[config.mk]
export PLATFORM = asap7
export DESIGN_NAME = matrix_uart_sender
export DESIGN_NICKNAME = d
export VERILOG_FILES = /design/src/rtl/project_pkg.sv /design/src/rtl/elem_to_dec.sv /design/src/rtl/matrix_uart_sender.sv
export SDC_FILE = /design/constraint.sdc
export NUM_CORES = 1
export LEC_CHECK = 0
export BUFFER_PORTS_ARGS = -buffer_cell BUFx2_ASAP7_75t_R
export CAP_MARGIN = 20
export CORE_MARGIN = 1
export CORE_UTILIZATION = 63
export CORNER = TC
export DETAILED_ROUTE_END_ITERATION = 16
export MAX_ROUTING_LAYER = M5
export PLACE_DENSITY = 0.84
export SETUP_SLACK_MARGIN = 5.0
export SLEW_MARGIN = 0
export SYNTH_ARGS = -nofsm -noshare
export SYNTH_HDL_FRONTEND = slang
export SYNTH_HIERARCHICAL = 1
export SYNTH_MINIMUM_KEEP_SIZE = 0
export SYNTH_SLANG_ARGS = --single-unit
[constraint.sdc]
# times in ps, capacitances in fF
create_clock -name clk -period 800 [get_ports clk]
set_input_delay 200 -clock clk [delete_from_list [all_inputs] [get_ports clk]]
set_output_delay 200 -clock clk [all_outputs]
set_load 10 [all_outputs]
[src/rtl/project_pkg.sv]
// Shared types and ASCII constants for the matrix UART sender.
// The element type, FSM states and item kinds are defined here so every file agrees on them.
package project_pkg;

    localparam int ELEM_W = 8;
    typedef logic signed [ELEM_W-1:0] matrix_element_t;

    localparam logic [7:0] CR    = 8'h0D;
    localparam logic [7:0] LF    = 8'h0A;
    localparam logic [7:0] SPACE = 8'h20;
    localparam logic [7:0] MINUS = 8'h2D;
    localparam logic [7:0] HASH  = 8'h23;

    // Longest string is "Total:-128" CR LF.
    localparam int BUF_DEPTH = 12;
    localparam logic [47:0] TOTAL_STR = "Total:";

    typedef enum logic [1:0] {
        ST_IDLE,
        ST_LOAD,
        ST_SEND
    } state_t;

    typedef enum logic [2:0] {
        K_NEWLINE,
        K_ID,
        K_SUM_HEAD,
        K_SUM_ELEM,
        K_PLAIN
    } item_kind_t;

    function automatic logic [7:0] digit_ascii(input logic [3:0] d);
        return {4'h3, d};
    endfunction

endpackage

[src/rtl/elem_to_dec.sv]
// Combinational split of a signed element into sign, three decimal digits and
// the count of significant digits (1..3).
module elem_to_dec
    import project_pkg::*;
(
    input  matrix_element_t elem,
    output logic            neg,
    output logic [3:0]      hundreds,
    output logic [3:0]      tens,
    output logic [3:0]      ones,
    output logic [1:0]      ndigits
);

    logic [7:0] mag;
    logic [6:0] rem;

    always_comb begin
        neg = elem[ELEM_W-1];
        // -(-128) wraps to 8'h80, which read unsigned is the wanted magnitude 128.
        mag = neg ? $unsigned(-elem) : $unsigned(elem);

        hundreds = (mag >= 8'd100) ? 4'd1 : 4'd0;
        rem      = (mag >= 8'd100) ? 7'(mag - 8'd100) : mag[6:0];

        tens = 4'd0;
        for (int i = 1; i <= 9; i++) begin
            if (rem >= 7'(10 * i)) begin
                tens = 4'(i);
            end
        end
        ones = 4'(rem - 7'd10 * {3'd0, tens});

        ndigits = (hundreds != 4'd0) ? 2'd3 : ((tens != 4'd0) ? 2'd2 : 2'd1);
    end

endmodule

[src/rtl/matrix_uart_sender.sv]
// Formats one matrix item (element, ID, summary entry or line break) as ASCII
// and streams it byte by byte over a valid/ready interface to a UART transmitter.
module matrix_uart_sender
    import project_pkg::*;
(
    input  logic            clk,
    input  logic            rst,
    input  logic            sender_start,
    input  matrix_element_t sender_data,
    input  logic            sender_last_col,
    input  logic            sender_newline,
    input  logic            sender_id,
    input  logic            sender_sum_head,
    input  logic            sender_sum_elem,
    input  logic            tx_ready,
    output logic            tx_valid,
    output logic [7:0]      tx_data,
    output logic            sender_busy,
    output logic            drop_err
);

    // Handshake: a byte moves only on a cycle with tx_valid && tx_ready; once
    // tx_valid rises it stays high with tx_data frozen until that cycle.

    state_t          state_q, state_d;
    matrix_element_t data_q, data_d;
    item_kind_t      kind_q, kind_d;
    logic            last_col_q, last_col_d;
    logic [7:0]      buf_q [BUF_DEPTH];
    logic [7:0]      buf_d [BUF_DEPTH];
    logic [3:0]      len_q, len_d;
    logic [3:0]      idx_q, idx_d;
    logic            drop_err_q, drop_err_d;
    logic [3:0]      p;

    logic       dec_neg;
    logic [3:0] dec_h, dec_t, dec_o;
    logic [1:0] dec_n;

    elem_to_dec u_dec (
        .elem     (data_q),
        .neg      (dec_neg),
        .hundreds (dec_h),
        .tens     (dec_t),
        .ones     (dec_o),
        .ndigits  (dec_n)
    );

    always_comb begin
        state_d    = state_q;
        data_d     = data_q;
        kind_d     = kind_q;
        last_col_d = last_col_q;
        buf_d      = buf_q;
        len_d      = len_q;
        idx_d      = idx_q;
        p          = 4'd0;
        drop_err_d = sender_start && (state_q != ST_IDLE);

        case (state_q)
            ST_IDLE: begin
                if (sender_start) begin
                    data_d     = sender_data;
                    last_col_d = sender_last_col;
                    if (sender_newline)       kind_d = K_NEWLINE;
                    else if (sender_id)       kind_d = K_ID;
                    else if (sender_sum_head) kind_d = K_SUM_HEAD;
                    else if (sender_sum_elem) kind_d = K_SUM_ELEM;
                    else                      kind_d = K_PLAIN;
                    state_d = ST_LOAD;
                end
            end

            ST_LOAD: begin
                if (kind_q == K_NEWLINE) begin
                    buf_d[0] = CR;
                    buf_d[1] = LF;
                    p        = 4'd2;
                end else begin
                    if (kind_q == K_ID) begin
                        buf_d[p] = HASH;
                        p        = p + 4'd1;
                    end else if (kind_q == K_SUM_HEAD) begin
                        for (int i = 0; i < 6; i++) begin
                            buf_d[p] = TOTAL_STR[8*(5-i) +: 8];
                            p        = p + 4'd1;
                        end
                    end
                    if (dec_neg) begin
                        buf_d[p] = MINUS;
                        p        = p + 4'd1;
                    end
                    if (dec_n == 2'd3) begin
                        buf_d[p] = digit_ascii(dec_h);
                        p        = p + 4'd1;
                    end
                    if (dec_n >= 2'd2) begin
                        buf_d[p] = digit_ascii(dec_t);
                        p        = p + 4'd1;
                    end
                    buf_d[p] = digit_ascii(dec_o);
                    p        = p + 4'd1;
                    // ID and total lines always end the row; list entries never do.
                    if ((kind_q == K_ID) || (kind_q == K_SUM_HEAD) ||
                        ((kind_q == K_PLAIN) && last_col_q)) begin
                        buf_d[p] = CR;
                        p        = p + 4'd1;
                        buf_d[p] = LF;
                        p        = p + 4'd1;
                    end else begin
                        buf_d[p] = SPACE;
                        p        = p + 4'd1;
                    end
                end
                len_d   = p;
                idx_d   = 4'd0;
                state_d = ST_SEND;
            end

            ST_SEND: begin
                if (tx_ready) begin
                    if (idx_q == len_q - 4'd1) begin
                        idx_d   = 4'd0;
                        state_d = ST_IDLE;
                    end else begin
                        idx_d = idx_q + 4'd1;
                    end
                end
            end

            default: state_d = ST_IDLE;
        endcase
    end

    always_ff @(posedge clk) begin
        if (rst) begin
            state_q    <= ST_IDLE;
            data_q     <= '0;
            kind_q     <= K_PLAIN;
            last_col_q <= 1'b0;
            len_q      <= 4'd0;
            idx_q      <= 4'd0;
            drop_err_q <= 1'b0;
        end else begin
            state_q    <= state_d;
            data_q     <= data_d;
            kind_q     <= kind_d;
            last_col_q <= last_col_d;
            len_q      <= len_d;
            idx_q      <= idx_d;
            drop_err_q <= drop_err_d;
        end
    end

    // Buffer contents are reloaded before every send, so they need no reset.
    always_ff @(posedge clk) begin
        buf_q <= buf_d;
    end

    assign tx_valid    = (state_q == ST_SEND);
    assign tx_data     = tx_valid ? buf_q[idx_q] : 8'h00;
    assign sender_busy = (state_q != ST_IDLE);
    assign drop_err    = drop_err_q;

endmodule

==> results of run 1 <==
## report_power, final
group | total (mW) | switching (mW) | internal (mW) | leakage (nW)
registers | 0.272 | 0.0328 | 0.240 | 25.8
logic | 0.316 | 0.167 | 0.150 | 79.7
clock network | 0.249 | 0.0840 | 0.165 | 10.1
total | 0.838 | 0.283 | 0.555 | 116
## layout by cell type, fill, tap and decap left out, types with 27 or more instances in the layout
master,count
NAND2x1,84
INVx1,94
AND2x2,55
OA21x2,42
BUFx2,27
DFFHQNx1,114
OA211x2,87
AO21x1,62
OR3x1,54
NOR2x1,35
OAI21x1,31
AOI21x1,30
## metal layers
| layer | up-vias | GRT usage [%] | routed length [um] |
|---|---|---|---|
| M7 | - | - | 0 |
| M5 | 0 | 2.41 | 46 |
| M3 | 791 | 26.9 | 1340 |
| M6 | 0 | - | 0 |
| M2 | 4854 | 30.2 | 917 |
| M1 | 3393 | - | - |
| M4 | 65 | 3.62 | 354 |
## final cells by class
cell class                      count  share of cell area [%]
Multi-Input combinational cell    677                    59.0
Sequential cell                   116                    27.4
Clock buffer                       24                    4.82
Inverter                           99                    3.61
Tap cell                          100                    2.36
Timing Repair Buffer               33                    2.02
Clock inverter                      8                   0.778
Tie cell                            3                   0.106
## sequential cells by signal, summed over array words and instances (netlist names)
signal	flops
state_q	2
buf_q	93
kind_q	3
drop_err	1
data_q	8
len_q	4
idx_q	4
last_col_q	1
## cells by family (layout without fill, tap and decap cells)
logic type | after synthesis | after routing
AO/OA/AOI/OAI | 337 | 337
AND/OR/NAND/NOR | 318 | 318
buffers and inverters | 171 | 164
flip-flops | 116 | 116
XOR/XNOR | 21 | 21
adder cells (fa/ha/maj) | 1 | 1
other | 1 | 3
## per-stage QoR
step	instances	total power [mW]	util [%]	instance area (um2)	hold slack, ps
floorplan	967	0.561	-	118	48.2
global placement	1028	0.584	63.6	117	49.6
detailed placement	1028	0.587	63.6	117	50.4
CTS	1060	0.832	67.3	124	50.5
global route	1060	0.855	67.3	124	52.2
finish	1060	0.838	67.3	124	50.6
## worst max-delay path: cells and delay by family, from the launching register on
kind / cells / cell delay, ps
compound gates: 4 / 130
simple gates: 8 / 461
flops: 1 / 50
buf+inv: 1 / 37
## how the worst min path moves through the flow
stage | startpoint | endpoint | slack, ps | cells after the start
floorplan | buf_q[11] | buf_q[11] | 48 | 1
global placement | buf_q[11] | buf_q[11] | 50 | 1
detailed placement | buf_q[11] | buf_q[11] | 50 | 1
CTS | buf_q[11] | buf_q[11] | 50 | 1
global route | buf_q[11] | buf_q[11] | 52 | 1
finish | buf_q[11] | buf_q[11] | 51 | 1
==> key figures, run 1 <==
Synth
  – Simple-gate share of the synthesized area: 24.8%
  – Ys async rst share: 0%
  – Synth warn: 33
  – Mapped Area: 118 um2
  – #FFs+latches synth: 116
  – Commonest register cell after synthesis: DFFHQNx1
  – Top-area cell type share of the netlist area: 28.7%
  – Post-synthesis adder-cell area fraction: 0.173%
  – Count leader, synth: DFFHQNx1
  – Xor/xnor share of the synthesized area: 2.89%
  – Commonest cells post-synth: DFFHQNx1 (116), INVx1 (94), OA211x2 (87), NAND2x1 (84), AO21x1 (62)
  – Largest family of logic cells by synthesized area: compound AO/OA/AOI/OAI gates
  – Compound-cell area share of the yosys netlist: 34.1%
  – Synthesized area per cell: 0.122 um2
  – Distinct cells, synth: 54
  – Post-synthesis cell count: 965
  – Seq/Total Area, Yosys: 28.7%
  – Top post-synthesis cells by area: DFFHQNx1 (29%), OA211x2 (8.6%), NAND2x1 (6.2%)
  – Area leader, netlist: DFFHQNx1

Setup path
  – Critical Path Sink: buf_q[78]
  – Critical Path, Cell by Cell: INVx1 > OR5x1 > OR4x1 > AOI221x1 > NOR2x1 > AOI21x1 > OR3x1 > NOR2x1 > AND5x1 > OR2x2 > AO21x1 > OR3x1 > AOI22x1
  – CP arrival: 771 ps
  – Worst setup EP type: flip-flop
  – Crit-path max FO: 21
  – Reg2Reg Launch Point: data_q[0]
  – WP data required: 865 ps
  – CP max stage cell: OR3x1
  – R2R Setup Slk: 94 ps
  – CP startpoint: data_q[0]
  – Worst R2R Path Depth: 13
  – Critical path class: reg -> reg
  – Worst path max stage delay: 85 ps
  – Crit start category: flip-flop
  – R2r endpoint: buf_q[78]

Routing
  – Via Count: 9103
  – Number of DRC markers in iteration 0: 242
  – Routed len/inst: 2.50 um
  – WL final: 2660 um
  – Residual DRC: 0
  – Post-DRT Antenna Nets: 0
  – First-pass iteration count of the detailed router: 7
  – Vias/cell: 8.59

Timing
  – Final setup fails: 0
  – Final Hold Viols: 0
  – Max-slew violations: 0
  – Fin Setup TNS: 0 ps
  – Period utilization: 88.2%
  – RSZ-0062 raised after global routing: false
  – Max Clk Rate: 1420 MHz
  – Final worst-path setup slack: 94.0 ps
  – Skew final: 5.61 ps
  – Worst Tran Pin Value: 221 ps
  – Slew HR: 31.1%
  – Tmin final: 706 ps

Power and ir drop
  – Peak VDD IR: 2.39 mV
  – LEAKAGE: 116 nW
  – Pwr Density: 6770 mW/mm2

Clocking
  – Postcts setup bufs: 0
  – CTS Hold Bufs: 0
  – Post-CTS sizing: 0
  – Clock tree buffer depth: 2
  – Root Buffer: BUFx4
  – Worst skew pair latency: 86 ps
  – Clock-pin slew on the worst setup and hold paths: 15 ps
  – Clk sink count: 116
  – H-Tree Depth: 4
  – CTS Buf Count: 17
  – TritonCTS clock tree: built

Hold path
  – Hold/Removal Path Class: reg -> reg

Layout
  – Fin nets: 965
  – Footprint of the multi-input gates: 72.9 um2
  – Area Growth Syn to Fin: 5.14%
  – Share of layout cells above drive strength 1: 34.1%
  – Diodes inserted: 0
  – FILL cells: 910
  – FF/Latch Area: 33.9 um2

Die
  – Die Height: 15.7 um
  – Initial core utilization: 64.0%
  – Die X: 15.7 um
  – Ports: 28
  – Row count: 50
  – Die footprint: 245 um2
  – Area of the core: 184 um2

Global route
  – Vias in the first global route: 7756
  – Total GRT Usage: 17.0%
  – Largest net degree at the start of global routing: 59
  – First-pass GRT wire length: 4070 um
  – Overflow after GRT: 0

Placed design
  – DP HPWL: 1890 um
  – Port-buffer cells: 27
  – Gp weighted congestion: 0.681
  – Pre-CTS setup slack: 118 ps

Outcome
  – Status: finished, final reports clean

Run
  – Total of max-cap violations: 0
Power figures use the tool's default switching activity.
==> run 2, diff against run 1 <==
Settings changed: CORE_UTILIZATION 63 to 67, PLACE_DENSITY 0.84 to 0.88.
Clock period 800 ps to 856 ps, I/O delays scaled along.
==> key figures, run 2 (same netlist as run 1, synthesis figures left out) <==
Power and ir drop
  – Switching part of the total power: 33.5% (-0.30 points)
  – Clock share of power: 29.4% (-0.4 points)
  – Peak VDD IR: 1.95 mV (-18%)
  – Combinational power share: 37.9% (+0.2 points)
  – Int Power: 0.519 mW (-6.5%)
  – Pwr Density: 6330 mW/mm2 (-6.6%)
  – LEAKAGE: 115 nW (-0.20%)
  – Switch Pwr: 0.262 mW (-7.7%)
  – Sequential Power Share: 32.7% (+0.2 points)

Timing
  – Period utilization: 82.3% (-6.0 points)
  – RSZ-0062 raised after global routing: false
  – Tmin final: 704 ps (-1.87 ps)
  – Worst Tran Pin Value: 208 ps (-12.2 ps)
  – Final Hold Viols: 0 (unchanged)
  – Slew HR: 34.9% (+3.8 points)
  – Max-slew violations: 0 (unchanged)
  – Final setup fails: 0 (unchanged)
  – Fin Setup TNS: 0 ps (unchanged)
  – Max Clk Rate: 1420 MHz (+0.27%)
  – Skew final: 5.95 ps (+0.340 ps)

Hold path
  – Worst hold start: buf_q[48]
  – Hold/Removal Path Class: reg -> reg

Routing
  – WL final: 2670 um (+0.45%)
  – First-pass iteration count of the detailed router: 4 (-3)
  – Routed len/inst: 2.53 um (+0.83%)
  – Via Count: 9218 (+1.3%)
  – Number of DRC markers in iteration 0: 396 (+64%)
  – Post-DRT Antenna Nets: 0 (unchanged)
  – Vias/cell: 8.73 (+1.6%)
  – Residual DRC: 0 (unchanged)

Clocking
  – Postcts setup bufs: 0 (unchanged)
  – CTS Hold Bufs: 0 (unchanged)
  – H-Tree Depth: 4 (unchanged)
  – Root Buffer: BUFx4
  – Clk sink count: 116 (unchanged)
  – Post-CTS sizing: 0 (unchanged)
  – Clock-pin slew on the worst setup and hold paths: 15 ps (about the same)
  – Worst skew pair latency: 86 ps (about the same)
  – TritonCTS clock tree: built
  – CTS Buf Count: 17 (unchanged)
  – Clock tree buffer depth: 2 (unchanged)

Placed design
  – Inst Count DP: 1024 (-0.39%)
  – DP HPWL: 1900 um (+0.14%)
  – Port-buffer cells: 27 (unchanged)
  – Gp weighted congestion: 0.684 (+0.47%)

Setup path
  – Crit start category: flip-flop
  – CP arrival: 769 ps (-2 ps)
  – Reg2Reg Launch Point: data_q[0]
  – WP data required: 921 ps (+56 ps)
  – Crit-path max FO: 21 (unchanged)
  – Worst setup EP type: flip-flop
  – CP startpoint: data_q[0]
  – Critical path class: reg -> reg

Die
  – Die Height: 15.3 um (-2.6%)
  – Initial core utilization: 68.9% (+4.9 points)
  – Row count: 48 (-4.0%)
  – Ports: 28 (unchanged)
  – Die X: 15.3 um (-2.6%)
  – Area of the core: 171 um2 (-7.0%)
  – Die footprint: 233 um2 (-5.2%)

Global route
  – Overflow after GRT: 0 (unchanged)
  – First-pass GRT wire length: 4160 um (+2.1%)
  – Largest net degree at the start of global routing: 59 (unchanged)
  – Vias in the first global route: 7988 (+3.0%)
  – Total GRT Usage: 18.4% (+1.5 points)

Layout
  – Top flop regs: buf_q (93), data_q (8)
  – FF/Latch Area: 33.9 um2 (unchanged)
  – Most common cell after layout, fill and taps aside: DFFHQNx1
  – Largest register FFs: 93 (unchanged)
  – Footprint of the multi-input gates: 72.9 um2 (unchanged)
  – Biggest register: buf_q
  – Diodes inserted: 0 (unchanged)
  – Share of layout cells above drive strength 1: 34.1% (unchanged)
  – FILL cells: 809 (-11%)
  – Fin nets: 965 (unchanged)
  – Finished Layout Cells: 1056 (-0.38%)
  – Area Growth Syn to Fin: 4.78%
  – Most frequent cells in the layout: DFFHQNx1 (114), INVx1 (94), OA211x2 (87)

Run
  – Total of max-cap violations: 0 (unchanged)

Outcome
  – Status: finished, final reports clean
## run 2: through the flow
step	setup WS, ps	instance area [um2]	power [mW]	hold slack [ps]	util (%)
6_report	152	123	0.780	52.6	72.2
5_1_grt	130	123	0.797	54.4	72.2
4_1_cts	165	123	0.774	52.7	72.2
3_5_place_dp	174	117	0.548	52.5	68.3
3_3_place_gp	190	117	0.545	49.5	68.3
2_1_floorplan	253	118	0.524	48.2	-
## run 2: critical path, cell delays in order (launching register included)
cell and delay, ps:
DFFHQNx1 50, INVx1 37, OR5x1 63, OR4x1 54
AOI221x1 45, NOR2x1 49, AOI21x1 28, OR3x1 85
NOR2x1 83, AND5x1 55, OR2x2 34, AO21x1 40
OR3x1 38, AOI22x1 15
## run 2: final timing paths
check / slack [ps] / cells after the start / to
max: 152 / 13 / buf_q[78]
min: 53 / 1 / buf_q[48]
max reg2reg: 152 / 13 / buf_q[78]
min reg2reg: 53 / 1 / buf_q[48]
## run 2: layout make-up
cell class,count,share of cell area [%]
clock buffer,27,5.01
inverter,99,3.62
tie,3,0.106
timing repair buffer,33,2.02
clock inverter,5,0.355
sequential,116,27.5
multi-input combinational,677,59.2
tap,96,2.27
## run 2: per-layer routing
layer | part of all wire, % | global-route usage (%) | wire (um) | vias up
M2 | 33 | 32.0 | 879 | 4850
M1 | - | - | - | 3392
M3 | 50 | 29.3 | 1330 | 862
M7 | 0 | - | 0 | -
M5 | 2.8 | 3.24 | 76 | 0
M4 | 14 | 4.05 | 384 | 114
M6 | 0 | - | 0 | 0
## run 2: power by group through the flow
stage	combinational, mW	clock, mW	sequential [mW]
2_1_floorplan	0.272	0	0.252
3_3_place_gp	0.286	0	0.259
3_5_place_dp	0.289	0	0.259
4_1_cts	0.291	0.229	0.254
5_1_grt	0.306	0.235	0.256
6_report	0.296	0.230	0.255
==> run 3, diff against run 2 <==
Settings changed: CORE_UTILIZATION 67 to 63, PLACE_DENSITY 0.88 to 0.84.
Clock period 856 ps to 660 ps, I/O delays scaled along.
==> key figures, run 3 (same netlist as run 1, synthesis figures left out) <==
Setup path
  – Worst setup EP type: flip-flop
  – R2R Setup Slk: 21 ps (-131 ps)
  – Top delay family on crit path: simple AND/OR/NAND/NOR gates
  – CP startpoint: data_q[1]
  – WP buf/inv: 2 (+1)
  – Critical Path Sink: buf_q[25]
  – Crit-path max FO: 13 (-38%)
  – CP arrival: 708 ps (-61 ps)
  – Critical path class: reg -> reg
  – R2r endpoint: buf_q[25]
  – WP data required: 729 ps (-192 ps)
  – CP max stage cell: AND5x1
  – Worst path max stage delay: 80 ps (-5 ps)
  – Critical Path, Cell by Cell: INVx1 > OR5x1 > OR4x1 > AOI221x1 > XNOR2x2 > AOI21x1 > OAI21x1 > AND2x2 > AND5x1 > INVx2 > OA211x2 > OR3x1 > AOI22x1
  – Worst R2R Path Depth: 13 (unchanged)
  – Reg2Reg Launch Point: data_q[1]
  – Crit start category: flip-flop
  – Critical path depth: 13 (unchanged)

Routing
  – Routed len/inst: 2.48 um (-1.6%)
  – WL final: 2650 um (-0.67%)
  – Number of DRC markers in iteration 0: 366 (-7.6%)
  – First-pass iteration count of the detailed router: 4 (unchanged)
  – Via Count: 9223 (+0.054%)
  – Residual DRC: 0 (unchanged)
  – Vias/cell: 8.65 (-0.88%)
  – Post-DRT Antenna Nets: 0 (unchanged)

Timing
  – Max Clk Rate: 1560 MHz (+10%)
  – Final setup fails: 0 (unchanged)
  – Worst Tran Pin Value: 221 ps (+12.1 ps)
  – Slew HR: 31.1% (-3.8 points)
  – Tmin final: 639 ps (-64.8 ps)
  – Period utilization: 96.9% (+15 points)
  – Max-slew violations: 0 (unchanged)
  – Fin Setup TNS: 0 ps (unchanged)
  – Skew final: 5.53 ps (-0.423 ps)
  – Final Hold Viols: 0 (unchanged)
  – RSZ-0062 raised after global routing: false

Layout
  – Post-route cell area: 124 um2 (+0.66%)
  – Most frequent cells in the layout: DFFHQNx1 (114), INVx1 (94), OA211x2 (87)
  – Most common cell after layout, fill and taps aside: DFFHQNx1
  – Biggest register: buf_q
  – Largest register FFs: 93 (unchanged)
  – Diodes inserted: 0 (unchanged)
  – Fin nets: 971 (+0.62%)
  – FILL cells: 952 (+18%)
  – Top flop regs: buf_q (93), data_q (8)
  – Footprint of the multi-input gates: 72.9 um2 (unchanged)
  – Area Growth Syn to Fin: 5.48%
  – FF/Latch Area: 33.9 um2 (unchanged)
  – Share of layout cells above drive strength 1: 34.5% (+0.41 points)

Die
  – Row count: 50 (+4.2%)
  – Die Height: 15.7 um (+2.7%)
  – Initial core utilization: 64.0% (-4.9 points)
  – Die X: 15.7 um (+2.7%)
  – Area of the core: 184 um2 (+7.6%)
  – Ports: 28 (unchanged)
  – Die footprint: 245 um2 (+5.5%)

Power and ir drop
  – LEAKAGE: 115 nW (about the same)
  – Clock share of power: 28.1% (-1.3 points)
  – Switching part of the total power: 35.2% (+1.6 points)
  – Combinational power share: 38.8% (+0.9 points)
  – Pwr Density: 8020 mW/mm2 (+27%)
  – Peak VDD IR: 2.60 mV (+33%)
  – Sequential Power Share: 33.1% (+0.4 points)
  – Int Power: 0.645 mW (+24%)
  – Switch Pwr: 0.350 mW (+34%)

Clocking
  – CTS Hold Bufs: 0 (unchanged)
  – Worst skew pair latency: 85 ps (about the same)
  – Clock tree buffer depth: 2 (unchanged)
  – Clock-pin slew on the worst setup and hold paths: 15 ps (about the same)
  – Postcts setup bufs: 0 (unchanged)
  – Root Buffer: BUFx4
  – CTS Buf Count: 17 (unchanged)
  – H-Tree Depth: 4 (unchanged)
  – TritonCTS clock tree: built
  – Post-CTS sizing: 0 (unchanged)
  – Clk sink count: 116 (unchanged)

Outcome
  – Status: finished, final reports clean

Global route
  – First-pass GRT wire length: 4080 um (-2.0%)
  – Vias in the first global route: 7898 (-1.1%)
  – Overflow after GRT: 0 (unchanged)
  – Largest net degree at the start of global routing: 59 (unchanged)
  – Total GRT Usage: 17.0% (-1.4 points)

Hold path
  – Hold/Removal Path Class: reg -> reg

Placed design
  – Placed Area: 117 um2 (+0.55%)
  – Port-buffer cells: 27 (unchanged)
  – DP HPWL: 1890 um (-0.48%)
  – Gp weighted congestion: 0.692 (+1.1%)

Run
  – Total of max-cap violations: 0 (unchanged)
[run 3: cell count changes in the layout (fill, tap and decap cells not counted)]
cell,before,now
BUFx2,28,27
BUFx24,5,3
BUFx3,6,12
BUFx4f,3,1
CKINVDCx5p33,0,1
CKINVDCx6p67,0,2
INVx3,5,2
INVx5,1,3
INVx6,1,4
[run 3: power groups by stage]
stage          sequential (mW)  clock, mW  combinational (mW)
6_report                 0.330      0.280               0.386
2_1_floorplan            0.327          0               0.352
3_3_place_gp             0.335          0               0.376
4_1_cts                  0.329      0.278               0.381
3_5_place_dp             0.335          0               0.379
5_1_grt                  0.332      0.286               0.399
[run 3: layout make-up]
class | instances | share of cell area [%]
well taps | 100 | 2.35
flip-flops and latches | 116 | 27.3
repair buffers | 39 | 2.43
tie cells | 3 | 0.106
clock inverters | 10 | 1.45
inverters | 99 | 3.59
clock buffers | 22 | 4.03
multi-input cells | 677 | 58.8
[run 3: stage by stage]
step,worst slack [ps],util [%],power (mW),hold slack [ps],cells
3_3_place_gp,41.3,63.9,0.711,49.8,1034
3_5_place_dp,30.4,63.9,0.714,51.4,1034
2_1_floorplan,56.7,-,0.679,48.2,967
6_report,20.8,67.6,0.996,52.3,1066
5_1_grt,6.37,67.6,1.02,52.1,1066
4_1_cts,29.8,67.6,0.988,52.3,1066
[run 3: worst min path at each step]
stage	to	startpoint	cells past startpoint	slack, ps
after floorplan	buf_q[11]	buf_q[11]	1	48
after global placement	buf_q[11]	buf_q[11]	1	50
after detailed placement	buf_q[11]	buf_q[11]	1	51
after CTS	buf_q[70]	buf_q[70]	1	52
after global routing	buf_q[70]	buf_q[70]	1	52
final	buf_q[70]	buf_q[70]	1	52
[run 3: routing by layer]
layer  vias up  wire length (um)  track usage (%)
M2        4955               916             29.5
M6           0                 0                -
M5           0                45             2.31
M7           -                 0                -
M1        3405                 -                -
M4          66               346             3.93
M3         797              1340             27.5
[run 3: worst reg2reg max path, stage delays in order (launching register included)]
cell,delay [ps]
DFFHQNx1,51
INVx1,31
OR5x1,62
OR4x1,54
AOI221x1,45
XNOR2x2,46
AOI21x1,18
OAI21x1,69
AND2x2,48
AND5x1,80
INVx2,35
OA211x2,42
OR3x1,32
AOI22x1,15
